File: config.mk
export PLATFORM = ihp-sg13g2
export DESIGN_NAME = alu_seq_divider
export DESIGN_NICKNAME = d
export VERILOG_FILES = /design/src/rtl/alu_seq_divider_pkg.sv /design/src/rtl/alu_seq_divider.sv
export SDC_FILE = /design/constraint.sdc
export NUM_CORES = 1
export LEC_CHECK = 0
export ABC_CLOCK_PERIOD_IN_PS = 1200
export BUFFER_PORTS_ARGS = -buffer_cell sg13g2_buf_2
export CAP_MARGIN = 15
export CORE_MARGIN = 25
export CORE_UTILIZATION = 49
export DETAILED_ROUTE_END_ITERATION = 8
export GPL_ROUTABILITY_DRIVEN = 0
export HOLD_SLACK_MARGIN = 0.08
export PLACE_DENSITY = 0.82
export SLEW_MARGIN = 20
export SYNTH_ARGS = -nofsm -noshare
export SYNTH_HDL_FRONTEND = slang
export SYNTH_SLANG_ARGS = --single-unit
export TNS_END_PERCENT = 30
File: constraint.sdc
create_clock -name clk -period 1.2 [get_ports clk]
set_input_delay 0.12 -clock clk [delete_from_list [all_inputs] [get_ports clk]]
set_output_delay 0.12 -clock clk [all_outputs]
set_load 0.05 [all_outputs]
File: src/rtl/alu_seq_divider_pkg.sv
// alu_seq_divider_pkg: shared op codes, state encoding and width for the sequential divider
package alu_seq_divider_pkg;
  localparam int WIDTH = 8;
  localparam logic [2:0] OP_PASS   = 3'b000;
  localparam logic [2:0] OP_INC    = 3'b001;
  localparam logic [2:0] OP_ADD    = 3'b010;
  localparam logic [2:0] OP_ADDC   = 3'b011;
  localparam logic [2:0] OP_ADDNOT = 3'b100;
  localparam logic [2:0] OP_SUB    = 3'b101;
  localparam logic [2:0] OP_DEC    = 3'b110;
  localparam logic [2:0] OP_PASS2  = 3'b111;
  typedef enum logic [1:0] {IDLE, DIV, DONE} state_t;
endpackage

File: src/rtl/alu_seq_divider.sv
// alu_seq_divider: restoring divider sequencing subtracts through the external arithmetic unit
module alu_seq_divider
  import alu_seq_divider_pkg::*;
#(
  parameter int WIDTH = alu_seq_divider_pkg::WIDTH
) (
  input  logic             clk,
  input  logic             rst_n,
  input  logic             start,
  input  logic [WIDTH-1:0] dividend,
  input  logic [WIDTH-1:0] divisor,
  output logic             busy,
  output logic             done,
  output logic [WIDTH-1:0] quotient,
  output logic [WIDTH-1:0] remainder,
  output logic             div_by_zero,
  output logic [1:0]       alu_sel,
  output logic             alu_cin,
  output logic [WIDTH-1:0] alu_a,
  output logic [WIDTH-1:0] alu_b,
  input  logic [WIDTH-1:0] alu_y
);
  localparam int CW = $clog2(WIDTH);
  state_t state;
  logic [WIDTH-1:0] p, q, d, s, p_nxt;
  logic [CW-1:0] cnt;
  logic ge;
  assign s = {p[WIDTH-2:0], q[WIDTH-1]};
  // the bit shifted out of P makes S+256 exceed D, so the subtract is always taken
  assign ge = p[WIDTH-1] | (s >= d);
  assign p_nxt = ge ? alu_y : s;
  always_comb begin
    {alu_sel, alu_cin} = (state == DIV) ? OP_SUB : OP_PASS;
    alu_a = (state == DIV) ? s : '0;
    alu_b = (state == DIV) ? d : '0;
  end
  always_ff @(posedge clk) begin
    if (!rst_n) begin
      state <= IDLE;
      busy <= 1'b0;
      done <= 1'b0;
      div_by_zero <= 1'b0;
      quotient <= '0;
      remainder <= '0;
      p <= '0;
      q <= '0;
      d <= '0;
      cnt <= '0;
    end else begin
      done <= 1'b0;
      case (state)
        IDLE: if (start) begin
          if (divisor == '0) begin
            state <= DONE;
            done <= 1'b1;
            quotient <= '1;
            remainder <= dividend;
            div_by_zero <= 1'b1;
          end else begin
            state <= DIV;
            busy <= 1'b1;
            d <= divisor;
            q <= dividend;
            p <= '0;
            cnt <= '0;
            div_by_zero <= 1'b0;
          end
        end
        DIV: begin
          p <= p_nxt;
          q <= {q[WIDTH-2:0], ge};
          cnt <= cnt + 1'b1;
          if (cnt == CW'(WIDTH - 1)) begin
            state <= DONE;
            busy <= 1'b0;
            done <= 1'b1;
            quotient <= {q[WIDTH-2:0], ge};
            remainder <= p_nxt;
          end
        end
        DONE: state <= IDLE;
        default: state <= IDLE;
      endcase
    end
  end
endmodule

Word-level counts from Yosys, hierarchy flattened
Cells that the tools add are included.
{ "totals": {"reg_bits": 48, "input_bits": 27, "output_inout_bits": 38, "word_cells": 62} }
{ "classes": {"addsub": 1, "order_cmp": 1, "eq_ne": 6, "n_mux": 33, "bitwise": 2, "n_reduce_logical": 9} }
{ "ops": {"columns": ["operator", "count"], "rows": [
  ["$mux W8", 13],
  ["$pmux W8 S2", 4],
  ["$mux W3", 3],
  ["$ge A8 B8 Y1", 1],
  ["$logic_not A8 Y1", 1],
  ["$reduce_and A4 Y1", 2],
  ["$mux W1", 6],
  ["$mux W2", 3],
  ["$ne A2 B2 Y1 const B", 3],
  ["$pmux W3 S2", 1],
  ["$reduce_and A3 Y1", 2],
  ["$pmux W1 S2", 2],
  ["$pmux W2 S2", 1],
  ["$reduce_and A2 Y1", 2],
  ["$add A3 B1 Y3 const B", 1],
  ["$eq A3 B3 Y1 const B", 1],
  ["$eq A2 B1 Y1 const B", 1],
  ["$logic_not A2 Y1", 1],
  ["$ne A2 B1 Y1 const B", 1],
  ["$reduce_bool A2 Y1", 1],
  ["$not A1 Y1", 1],
  ["$or A1 B1 Y1", 1]
]} }

Depth between registers and ports, before layout
Gate-level depths: netlist of run 1.
{ "logic_depth": {"word_depth": 5, "mapped_depth": 9, "mapped_depth_nobuf": 7} }

Least setup slack after synthesis of run 1
Ideal clock, no wire load.
{ "synth_timing": {"path_type": "register to output", "start": "register state[1]", "end": "output alu_a[5]", "arrival_ps": 1194, "t_required_ps": 1080, "path_slack_ps": -114, "path_stages_with_launch": 7, "n_path_buf": 3, "path_cell_list": "dfrbpq_1 > nand2b_1 > buf_1 > inv_1 > buf_1 > buf_1 > and2_1"} }
{ "synth_via": {"elab_chain_cells": 2} }
{ "synth_rtl": {"columns": ["item", "line_no", "text"], "rows": [
  ["start, declared", "alu_seq_divider.sv:24", "state_t state;"],
  ["start signal, assigned", "alu_seq_divider.sv:39", "state <= IDLE;"],
  ["start signal, assigned", "alu_seq_divider.sv:54", "state <= DONE;"],
  ["start signal, assigned", "alu_seq_divider.sv:60", "state <= DIV;"],
  ["$eq A2 B1 Y1", "alu_seq_divider.sv:34", "alu_a = (state == DIV) ? s : '0;"],
  ["$mux W8", "alu_seq_divider.sv:34", null],
  ["end, declared", "alu_seq_divider.sv:19", "output logic [WIDTH-1:0] alu_a,"]
]} }
Every way passes these cells.

Worst setup path in the final report of run 1
{ "layout_timing": {"start": "register p[1]", "end": "register remainder[1]"} }
{ "layout_via": {"elab_chain_cells": 5} }
{ "layout_rtl": {"columns": ["item", "line_no", "text"], "rows": [
  ["start, declared", "alu_seq_divider.sv:25", "logic [WIDTH-1:0] p, q, d, s, p_nxt;"],
  ["start signal, assigned", "alu_seq_divider.sv:70", "p <= p_nxt;"],
  ["$ge A8 B8 Y1", "alu_seq_divider.sv:30", "assign ge = p[WIDTH-1] | (s >= d);"],
  ["$or A1 B1 Y1", "alu_seq_divider.sv:30", null],
  ["$mux W8", "alu_seq_divider.sv:31", "assign p_nxt = ge ? alu_y : s;"],
  ["$mux W8", "alu_seq_divider.sv:73", "if (cnt == CW'(WIDTH - 1)) begin"],
  ["$pmux W8 S2", "alu_seq_divider.sv:51", "case (state)"],
  ["end signal, assigned", "alu_seq_divider.sv:57", "remainder <= dividend;"],
  ["end signal, assigned", "alu_seq_divider.sv:78", "remainder <= p_nxt;"],
  ["end, declared", "alu_seq_divider.sv:15", "output logic [WIDTH-1:0] remainder,"]
]} }
Every way passes these cells. The select of a mux whose other input is x is not followed.
A chain may end at the register's enable or synchronous reset.

==> key figures, run 1 <==
Drt
  • Top routing layer used: Metal4
  • DRC violations left: 0
  • Final WL: between 10000 and 15000 µm
  • Metal4 wire length: 383 µm
  • WL Metal3: 4060 µm
  • WL Metal2: about 6200 µm
  • Final ANT Viol Nets: 0
  • Avg WL per Cell: 22.7 µm
  • DR vias: roughly 2500
  • First-pass detailed-route iteration total: 4
  • Vias per Instance: around 5.4
  • DRT iter0 DRCs: roughly 160

Logic synthesis
  • Synth Warn #: 1
  • Primary FF master, synth: dfrbpq_1
  • Mapped cell area: 0.00468 mm²
  • Syn Inst Count: 302
  • Syn avg cell area: 15.5 µm²
  • Count of unique library cells instantiated by Yosys: 26
  • Number of synthesized register bits: 48
  • Dominant cell type by area after synthesis: dfrbpq_1
  • Area contributors post-synth: dfrbpq_1, nand2_1, a21oi_1
  • Yosys top cell area share: 0.502
  • Sequential cell area fraction in the yosys report: 0.502

Floorplanning
  • # Taps: 0
  • Chip width: 148 µm
  • Die height: 148 µm
  • Die Area: 0.0218 mm²
  • Core Rows: 25
  • Core box area: 0.00916 mm²
  • I/O pin count: between 60 and 70
  • Starting Density: 0.511

Pwr
  • Final Total Pwr: 3370 µW
  • Pwr dens: 541 mW/mm²
  • Peak supply drop: 5.82 mV
  • Leak Pwr: between 0.2 and 0.25 µW

Worst setup path
  • Worst Path Arrival: around 1.4 ns
  • Crit path launch type: flop
  • Largest fanout on the critical path: 8
  • Crit end category: flop
  • Critical path type: flop to flop
  • WP data required: about 1.3 ns

Timing
  • Worst slew pin tran: 0.196 ns
  • Worst rel slew slack: 0.922
  • Final critical-path setup slack: -0.116 ns
  • Post-Route Skew: 0.00663 ns
  • Final setup vio count: 16
  • Fmax: 0.760 GHz
  • Endpoints failing hold: 0
  • Final Max Slew Viols: 0
  • Pins over their fanout limit: 0
  • Tmin final: 1.32 ns
  • RSZ-0062 raised after global routing: yes
  • Final worst-path cycle share: 1.10

Placed design
  • Placed instance area: between 0.005 and 0.006 mm²
  • I/O Buffers: 63
  • DP Worst Slack: -0.0949 ns
  • Inst Count DP: 454
  • Post-DP HPWL: 8850 µm

Worst hold path
  • Hold Path Class: input port to flop

Clocking
  • Sink Count: 48
  • CTS H-tree lvls: 3
  • CTS tree: done
  • Clk buf depth: 2
  • Clock transition at path regs: ~0.050 ns
  • Root buf cell: buf_4
  • Num CTS Buffers: 9
  • Worst-Skew Late Latency: 0.23 ns

Cells and area
  • Number of diodes: 0
  • Post-route cell area: 0.00623 mm²
  • Commonest non-fill, non-tap cells in the layout: buf_2, buf_1, tiehi
  • Layout Area Growth over Synthesis: 33.1%
  • Total Nets Final: 497
  • Fillers: between 400 and 500
  • Finished Layout Cells: 468
  • Ratio of cells with drive above 1 in the final layout: 0.203
  • Fin util: 0.680
  • Most common cell after layout, fill and taps aside: buf_2

Global routing
  • First-pass GRT wire length: 16600 µm
  • Vias in the first global route: 2565
  • GRT overflow: 0
  • Antenna violations before repair: 0
  • Total GRT Usage: 0.0681
  • Largest net degree at the start of global routing: 9

Status
  • Failing checks: setup timing
  • Outcome: complete, but fails checks

Flow run
  • MaxCap Viol Count: 0
[cell usage after synthesis (7+ instances only)]
| cell type | number |
|---|---|
| nand4_1 | 7 |
| o21ai_1 | 28 |
| inv_1 | 7 |
| and2_1 | 24 |
| dfrbpq_1 | 48 |
| mux2_1 | 8 |
| buf_1 | 19 |
| nor2_1 | 26 |
| a21o_1 | 13 |
| nand2b_1 | 10 |
| nand3b_1 | 9 |
| a21oi_1 | 32 |
| nand2_1 | 44 |
[worst paths after layout]
kind,from,slack (ns),cells past startpoint,end
min,divisor[5],0.13,4,d[5]
max,p[1],-0.12,8,remainder[1]
min reg2reg,p[7],0.32,2,p[7]
max reg2reg,p[1],-0.12,8,remainder[1]
[metal layers]
layer / vias up / GRT usage
Metal1: 1340 / -
Metal2: 1111 / 0.192
Metal3: 57 / 0.0898
Metal4: 0 / 0.00338
Metal5: - / 0
[worst max-delay path, stage by stage, from the launching register on]
cell,delay (ns)
dfrbpq_2,0.20
xor2_1,0.10
a221oi_1,0.10
a221oi_1,0.13
o21ai_1,0.14
nand2b_1,0.12
buf_8,0.10
mux2_1,0.18
a21o_1,0.13
[state kept, by name, indices dropped and copies added (netlist names)]
name         cells
q                8
cnt              3
quotient         8
d                8
remainder        8
done             1
div_by_zero      1
busy             1
state            2
p                8
[kinds of logic (layout without fill, tap and decap cells)]
group           after synthesis  after routing  share of synthesized area
flops                        48             48                      0.502
xor+xnor                      1              1                    0.00310
buf+inv                      32            151                     0.0550
mux                           8              8                     0.0310
compound gates               78             78                      0.165
simple gates                133            133                      0.241
other cells                   2             49                    0.00310
[report_power, final]
| group | internal, µW | total [µW] | switching, µW |
|---|---|---|---|
| combinational | 217 | 492 | 275 |
| sequential | 2230 | 2260 | 26.3 |
| clock | 276 | 618 | 342 |
| total | 2730 | 3370 | 644 |
[what timing repair did]
action                     in CTS  in global routing
setup buffers                   3                  3
resized for setup               8                 14
hold endpoints to repair        2                  0
setup endpoints to repair      33                 39
hold buffers                    2                  0
pin swaps                       6                  3
[area by class of cell]
class / count / area [µm²] / area share
repair buffers: 134 / 1260 / 0.201
inverters: 8 / 50.8 / 0.00815
multi-input cells: 220 / 2080 / 0.334
tie cells: 49 / 356 / 0.0571
flip-flops and latches: 48 / 2360 / 0.378
clock buffers: 9 / 131 / 0.0210
[metrics by stage]
stage / setup TNS [ns] / hold WS, ns
global placement: -0.850 / 0.289
detailed placement: -1.63 / 0.299
CTS: -1.28 / 0.117
finish: -1.42 / 0.131
floorplan: -0.268 / 0.226
global route: -3.11 / 0.123
Note: power is estimated with default switching activity, not from simulation.
==> run 2, diff against run 1 <==
SETUP_SLACK_MARGIN = 0.2   (was unset)
==> run 2 against run 1 <==
The flow still finishes with violations (setup timing). Fmax decreased by 6.5%. Combinational power increased by 37%. Sequential share of layout area decreased by 4.5 points. Total power increased by 7.7%. Utilization increased by 9.2 points. Via count increased by 12%. Sequential power about the same. Critical path depth increased by 3. Critical endpoint is now p[7].
==> key figures, run 2 (synthesized netlist as in run 1, its figures left out) <==
Worst setup path
  • Slowest library cell on the worst path: dfrbpq_2
  • Crit path max-delay family: compound AO/OA/AOI/OAI gates
  • Crit path launch type: flop
  • Critical path type: flop to flop
  • Worst Path Arrival: 1.51 ns
  • Crit end category: flop
  • CP Buf/Inv Count: 5
  • CP Cell Sequence: buf_2 -> nand2b_1 -> o21ai_1 -> a221oi_1 -> o21ai_1 -> buf_1 -> buf_1 -> buf_1 -> buf_2 -> a22oi_1 -> o21ai_1
  • Largest fanout on the critical path: 3
  • WP data required: 1.30 ns
  • CP max stage delay: 0.21 ns

Global routing
  • Total GRT Usage: 0.0703
  • Largest net degree at the start of global routing: 9
  • GRT overflow: 0
  • Vias in the first global route: 2699
  • First-pass GRT wire length: 17200 µm
  • Antenna violations before repair: 0

Timing
  • Worst rel slew slack: 0.929
  • Fmax: 0.711 GHz
  • Final setup vio count: 21
  • Final critical-path setup slack: -0.207 ns
  • Fin Hold WS: 0.123 ns
  • Pins over their fanout limit: 0
  • Post-Route Skew: about 0.0046 ns
  • Final worst-path cycle share: 1.17
  • RSZ-0062 raised after global routing: yes
  • Worst slew pin tran: 0.178 ns
  • Endpoints failing hold: 0
  • Final Max Slew Viols: 0
  • Tmin final: 1.41 ns

Placed design
  • I/O Buffers: 63
  • Inst Count DP: 452
  • DP Worst Slack: -0.0825 ns
  • Post-DP HPWL: approximately 8400 µm
  • Placed instance area: ~0.0060 mm²

Drt
  • WL Metal2: approximately 6700 µm
  • First-pass detailed-route iteration total: 4
  • DR vias: between 2000 and 3000
  • DRC violations left: 0
  • WL Metal3: 4770 µm
  • Final WL: between 10000 and 15000 µm
  • Final ANT Viol Nets: 0
  • Metal4 wire length: 931 µm
  • Avg WL per Cell: approximately 26 µm
  • DRT iter0 DRCs: 272
  • Vias per Instance: 5.78

Floorplanning
  • Die Area: 0.0218 mm²
  • Chip width: between 100 and 150 µm
  • I/O pin count: 65
  • # Taps: 0
  • Die height: 148 µm
  • Starting Density: 0.511
  • Core box area: 0.00916 mm²
  • Core Rows: 25

Cells and area
  • Fillers: 356
  • Most common cell after layout, fill and taps aside: buf_2
  • Total Nets Final: 507
  • Sequential cell area: 0.00236 mm²
  • Finished Layout Cells: 484
  • Post-route cell area: 0.00708 mm²
  • Multi-input gate area: around 0.0022 mm²
  • Ratio of cells with drive above 1 in the final layout: 0.279
  • Commonest non-fill, non-tap cells in the layout: buf_2, buf_1, tiehi
  • Layout Area Growth over Synthesis: 51.2%
  • Number of diodes: 0

Clocking
  • CTS H-tree lvls: 3
  • CTS tree: done
  • Clk buf depth: 2
  • Num CTS Buffers: 9
  • Worst-Skew Late Latency: approximately 0.23 ns
  • Sink Count: 48
  • Clock transition at path regs: 0.05 ns
  • Root buf cell: buf_4

Pwr
  • Internal power: 2910 µW
  • Sw Pwr: 718 µW
  • Peak supply drop: ~6.9 mV
  • Sw Ratio: 0.198
  • Clock Power Share: 0.191
  • Leak Pwr: 0.201 µW
  • Pwr dens: just over 500 mW/mm²
  • Comb power frac: 0.185
  • Seq pwr share: 0.623

Status
  • Outcome: complete, but fails checks
  • Failing checks: setup timing

Flow run
  • MaxCap Viol Count: 0

Worst hold path
  • Hold Path Class: input port to flop
[run 2: worst paths after layout]
kind | startpoint | end | depth (start not counted) | slack [ns]
worst max-delay path | p[1] | p[7] | 11 | -0.21
worst min-delay path | rst_n | q[5] | 3 | 0.12
worst max register to register | p[1] | p[7] | 11 | -0.21
worst min register to register | busy | busy | 2 | 0.32
[run 2: power by group through the flow]
stage          clock network, µW  logic [µW]  registers, µW
6_report                     694         673           2260
5_1_grt                      772         718           2260
4_1_cts                      711         579           2260
3_5_place_dp                   0         459           2290
3_3_place_gp                   0         452           2290
2_1_floorplan                  0         304           2290
[run 2: area by class of cell]
class	count	share of cell area
flip-flops and latches	48	0.333
multi-input cells	220	0.305
repair buffers	144	0.280
tie cells	49	0.0502
clock buffers	15	0.0246
inverters	8	0.00718
[run 2: per-stage QoR]
step	utilization	power, µW	setup TNS (ns)
after floorplan	-	2590	-0.131
after global placement	0.650	2740	-0.547
final	0.773	3630	-2.90
after detailed placement	0.650	2750	-1.24
after global routing	0.773	3750	-4.98
after CTS	0.749	3550	-1.30
[run 2: what timing repair did]
action / 4_1_cts / 5_1_grt
endpoints found under the hold margin: 1 / 0
setup buffers: 9 / 7
pin swaps: 5 / 19
setup endpoints to repair: 51 / 65
cloned: 0 / 0
resized for setup: 78 / 22
hold buffers: 1 / 0
[run 2: worst register-to-register path: stages, from the launching register on]
cell      delay [ns]
dfrbpq_2        0.21
buf_2           0.10
nand2b_1        0.08
o21ai_1         0.10
a221oi_1        0.10
o21ai_1         0.14
buf_1           0.11
buf_1           0.07
buf_1           0.07
buf_2           0.08
a22oi_1         0.10
o21ai_1         0.12
[run 2: layer usage]
layer / GRT usage / share of wire
Metal2: 0.194 / 0.54
Metal3: 0.0984 / 0.38
Metal4: 0 / 0.075
Metal5: 0 / 0
==> run 3, diff against run 2 <==
RECOVER_POWER = 50   (was unset)
SLEW_MARGIN = unset   (was 20)
==> run 3 against run 2 <==
The flow still finishes with violations (setup timing). Clock skew up 0.00098 ns. Worst setup slack worse by 0.027 ns. Global-route usage unchanged. Clock power about the same. Utilization down 0.53 points. Fmax down 1.9%.
==> key figures, run 3 (synthesized netlist as in run 1, its figures left out) <==
Timing
  • Post-Route Skew: 0.00559 ns
  • Final critical-path setup slack: -0.234 ns
  • Endpoints failing hold: 0
  • Worst rel slew slack: 0.907
  • Final Max Slew Viols: 0
  • Tmin final: 1.43 ns
  • Worst slew pin tran: 0.233 ns
  • Fin Setup TNS: -3.22 ns
  • Fin Hold WS: between 0.1 and 0.15 ns
  • Final worst-path cycle share: 1.19
  • Fmax: 0.697 GHz
  • Final setup vio count: 23
  • Pins over their fanout limit: 0
  • RSZ-0062 raised after global routing: yes

Clocking
  • CTS H-tree lvls: 3
  • CTS tree: done
  • Worst-Skew Late Latency: 0.23 ns
  • Num CTS Buffers: 9
  • Sink Count: 48
  • Clk buf depth: 2
  • Root buf cell: buf_4
  • Clock transition at path regs: 0.05 ns

Worst setup path
  • WP data required: around 1.3 ns
  • Worst r2r src: p[1]
  • Largest fanout on the critical path: 3
  • Critical path type: flop to flop
  • R2R depth: 11
  • Crit path launch type: flop
  • Flop2flop setup slack: -0.23 ns
  • Crit end category: flop
  • Worst Path Arrival: 1.53 ns
  • RR Endpoint: remainder[7]

Worst hold path
  • Hold Path Class: input port to flop
  • Hold Path Depth: 3
  • HP Start: rst_n
  • Hold Path End: q[5]

Drt
  • Vias per Instance: about 5.8
  • DR vias: 2805
  • WL Metal3: about 4700 µm
  • Avg WL per Cell: ~26 µm
  • Metal4 wire length: around 870 µm
  • DRC violations left: 0
  • First-pass detailed-route iteration total: 4
  • Final ANT Viol Nets: 0
  • DRT iter0 DRCs: 266
  • WL Metal2: 6840 µm
  • Final WL: 12400 µm

Cells and area
  • Most common cell after layout, fill and taps aside: buf_1
  • Number of diodes: 0
  • Ratio of cells with drive above 1 in the final layout: 0.231
  • Layout Area Growth over Synthesis: 50.1%
  • Commonest non-fill, non-tap cells in the layout: buf_1, tiehi, dfrbpq_1
  • Total Nets Final: 507
  • Post-route cell area: 0.00703 mm²
  • Fin util: 0.767

Floorplanning
  • Die Area: 0.0218 mm²
  • Die height: 148 µm
  • Core box area: around 0.0092 mm²
  • # Taps: 0
  • Starting Density: 0.511
  • Chip width: 148 µm
  • Core Rows: 25
  • I/O pin count: 65

Placed design
  • I/O Buffers: 63
  • Post-DP HPWL: 8370 µm
  • Placed instance area: approximately 0.006 mm²

Pwr
  • Peak supply drop: 8.05 mV
  • Leak Pwr: 0.200 µW
  • Pwr dens: ~500 mW/mm²

Global routing
  • Vias in the first global route: 2699
  • GRT overflow: 0
  • Antenna violations before repair: 0
  • Total GRT Usage: 0.0703
  • First-pass GRT wire length: 17200 µm
  • Largest net degree at the start of global routing: 9

Flow run
  • MaxCap Viol Count: 0

Status
  • Outcome: complete, but fails checks
  • Failing checks: setup timing
-- run 3: per-stage QoR --
step | power, µW | setup WS (ns) | instances
final | 3620 | -0.234 | 484
after global routing | 3750 | -0.308 | 484
after CTS | 3550 | -0.0913 | 477
after detailed placement | 2750 | -0.0825 | 452
after global placement | 2740 | -0.0489 | 452
after floorplan | 2590 | -0.0117 | 349
-- run 3: final cells by class --
class,instances,area (µm²)
Clock buffer,15,174
Fill cell,370,2130
Inverter,8,50.8
Multi-Input combinational cell,220,2150
Sequential cell,48,2360
Tie cell,49,356
Timing Repair Buffer,144,1940
-- run 3: timing repair --
action | in CTS | in global routing
resized for setup | 78 | 22
setup endpoints to repair | 51 | 65
pin swaps | 5 | 19
setup buffers | 9 | 7
hold buffers | 1 | 0
hold endpoints to repair | 1 | 0
-- run 3: worst max path at each step --
stage,startpoint,slack (ns),cells past startpoint,end
6_report,p[1],-0.23,11,remainder[7]
5_1_grt,p[1],-0.31,11,p[7]
4_1_cts,d[2],-0.09,8,remainder[6]
3_5_place_dp,d[2],-0.08,8,remainder[6]
3_3_place_gp,p[1],-0.05,8,remainder[1]
2_1_floorplan,d[2],-0.01,8,remainder[4]
-- run 3: power breakdown --
part / switching (µW) / internal [µW]
sequential: 28.1 / 2230
clock: 360 / 332
combinational: 328 / 343
-- run 3: metal layers --
metal   track usage  share of wire
Metal2        0.194           0.55
Metal5            0              0
Metal4            0          0.070
Metal3       0.0984           0.38
-- run 3: worst max-delay path, cell delays in order, from the launching register on --
cell and delay (ns):
dfrbpq_2 0.21, buf_2 0.10, nand2b_1 0.09, o21ai_1 0.10, a221oi_1 0.10, o21ai_1 0.14, buf_1 0.10, buf_1 0.07
buf_1 0.07, buf_2 0.08, a22oi_1 0.12, o21ai_1 0.12
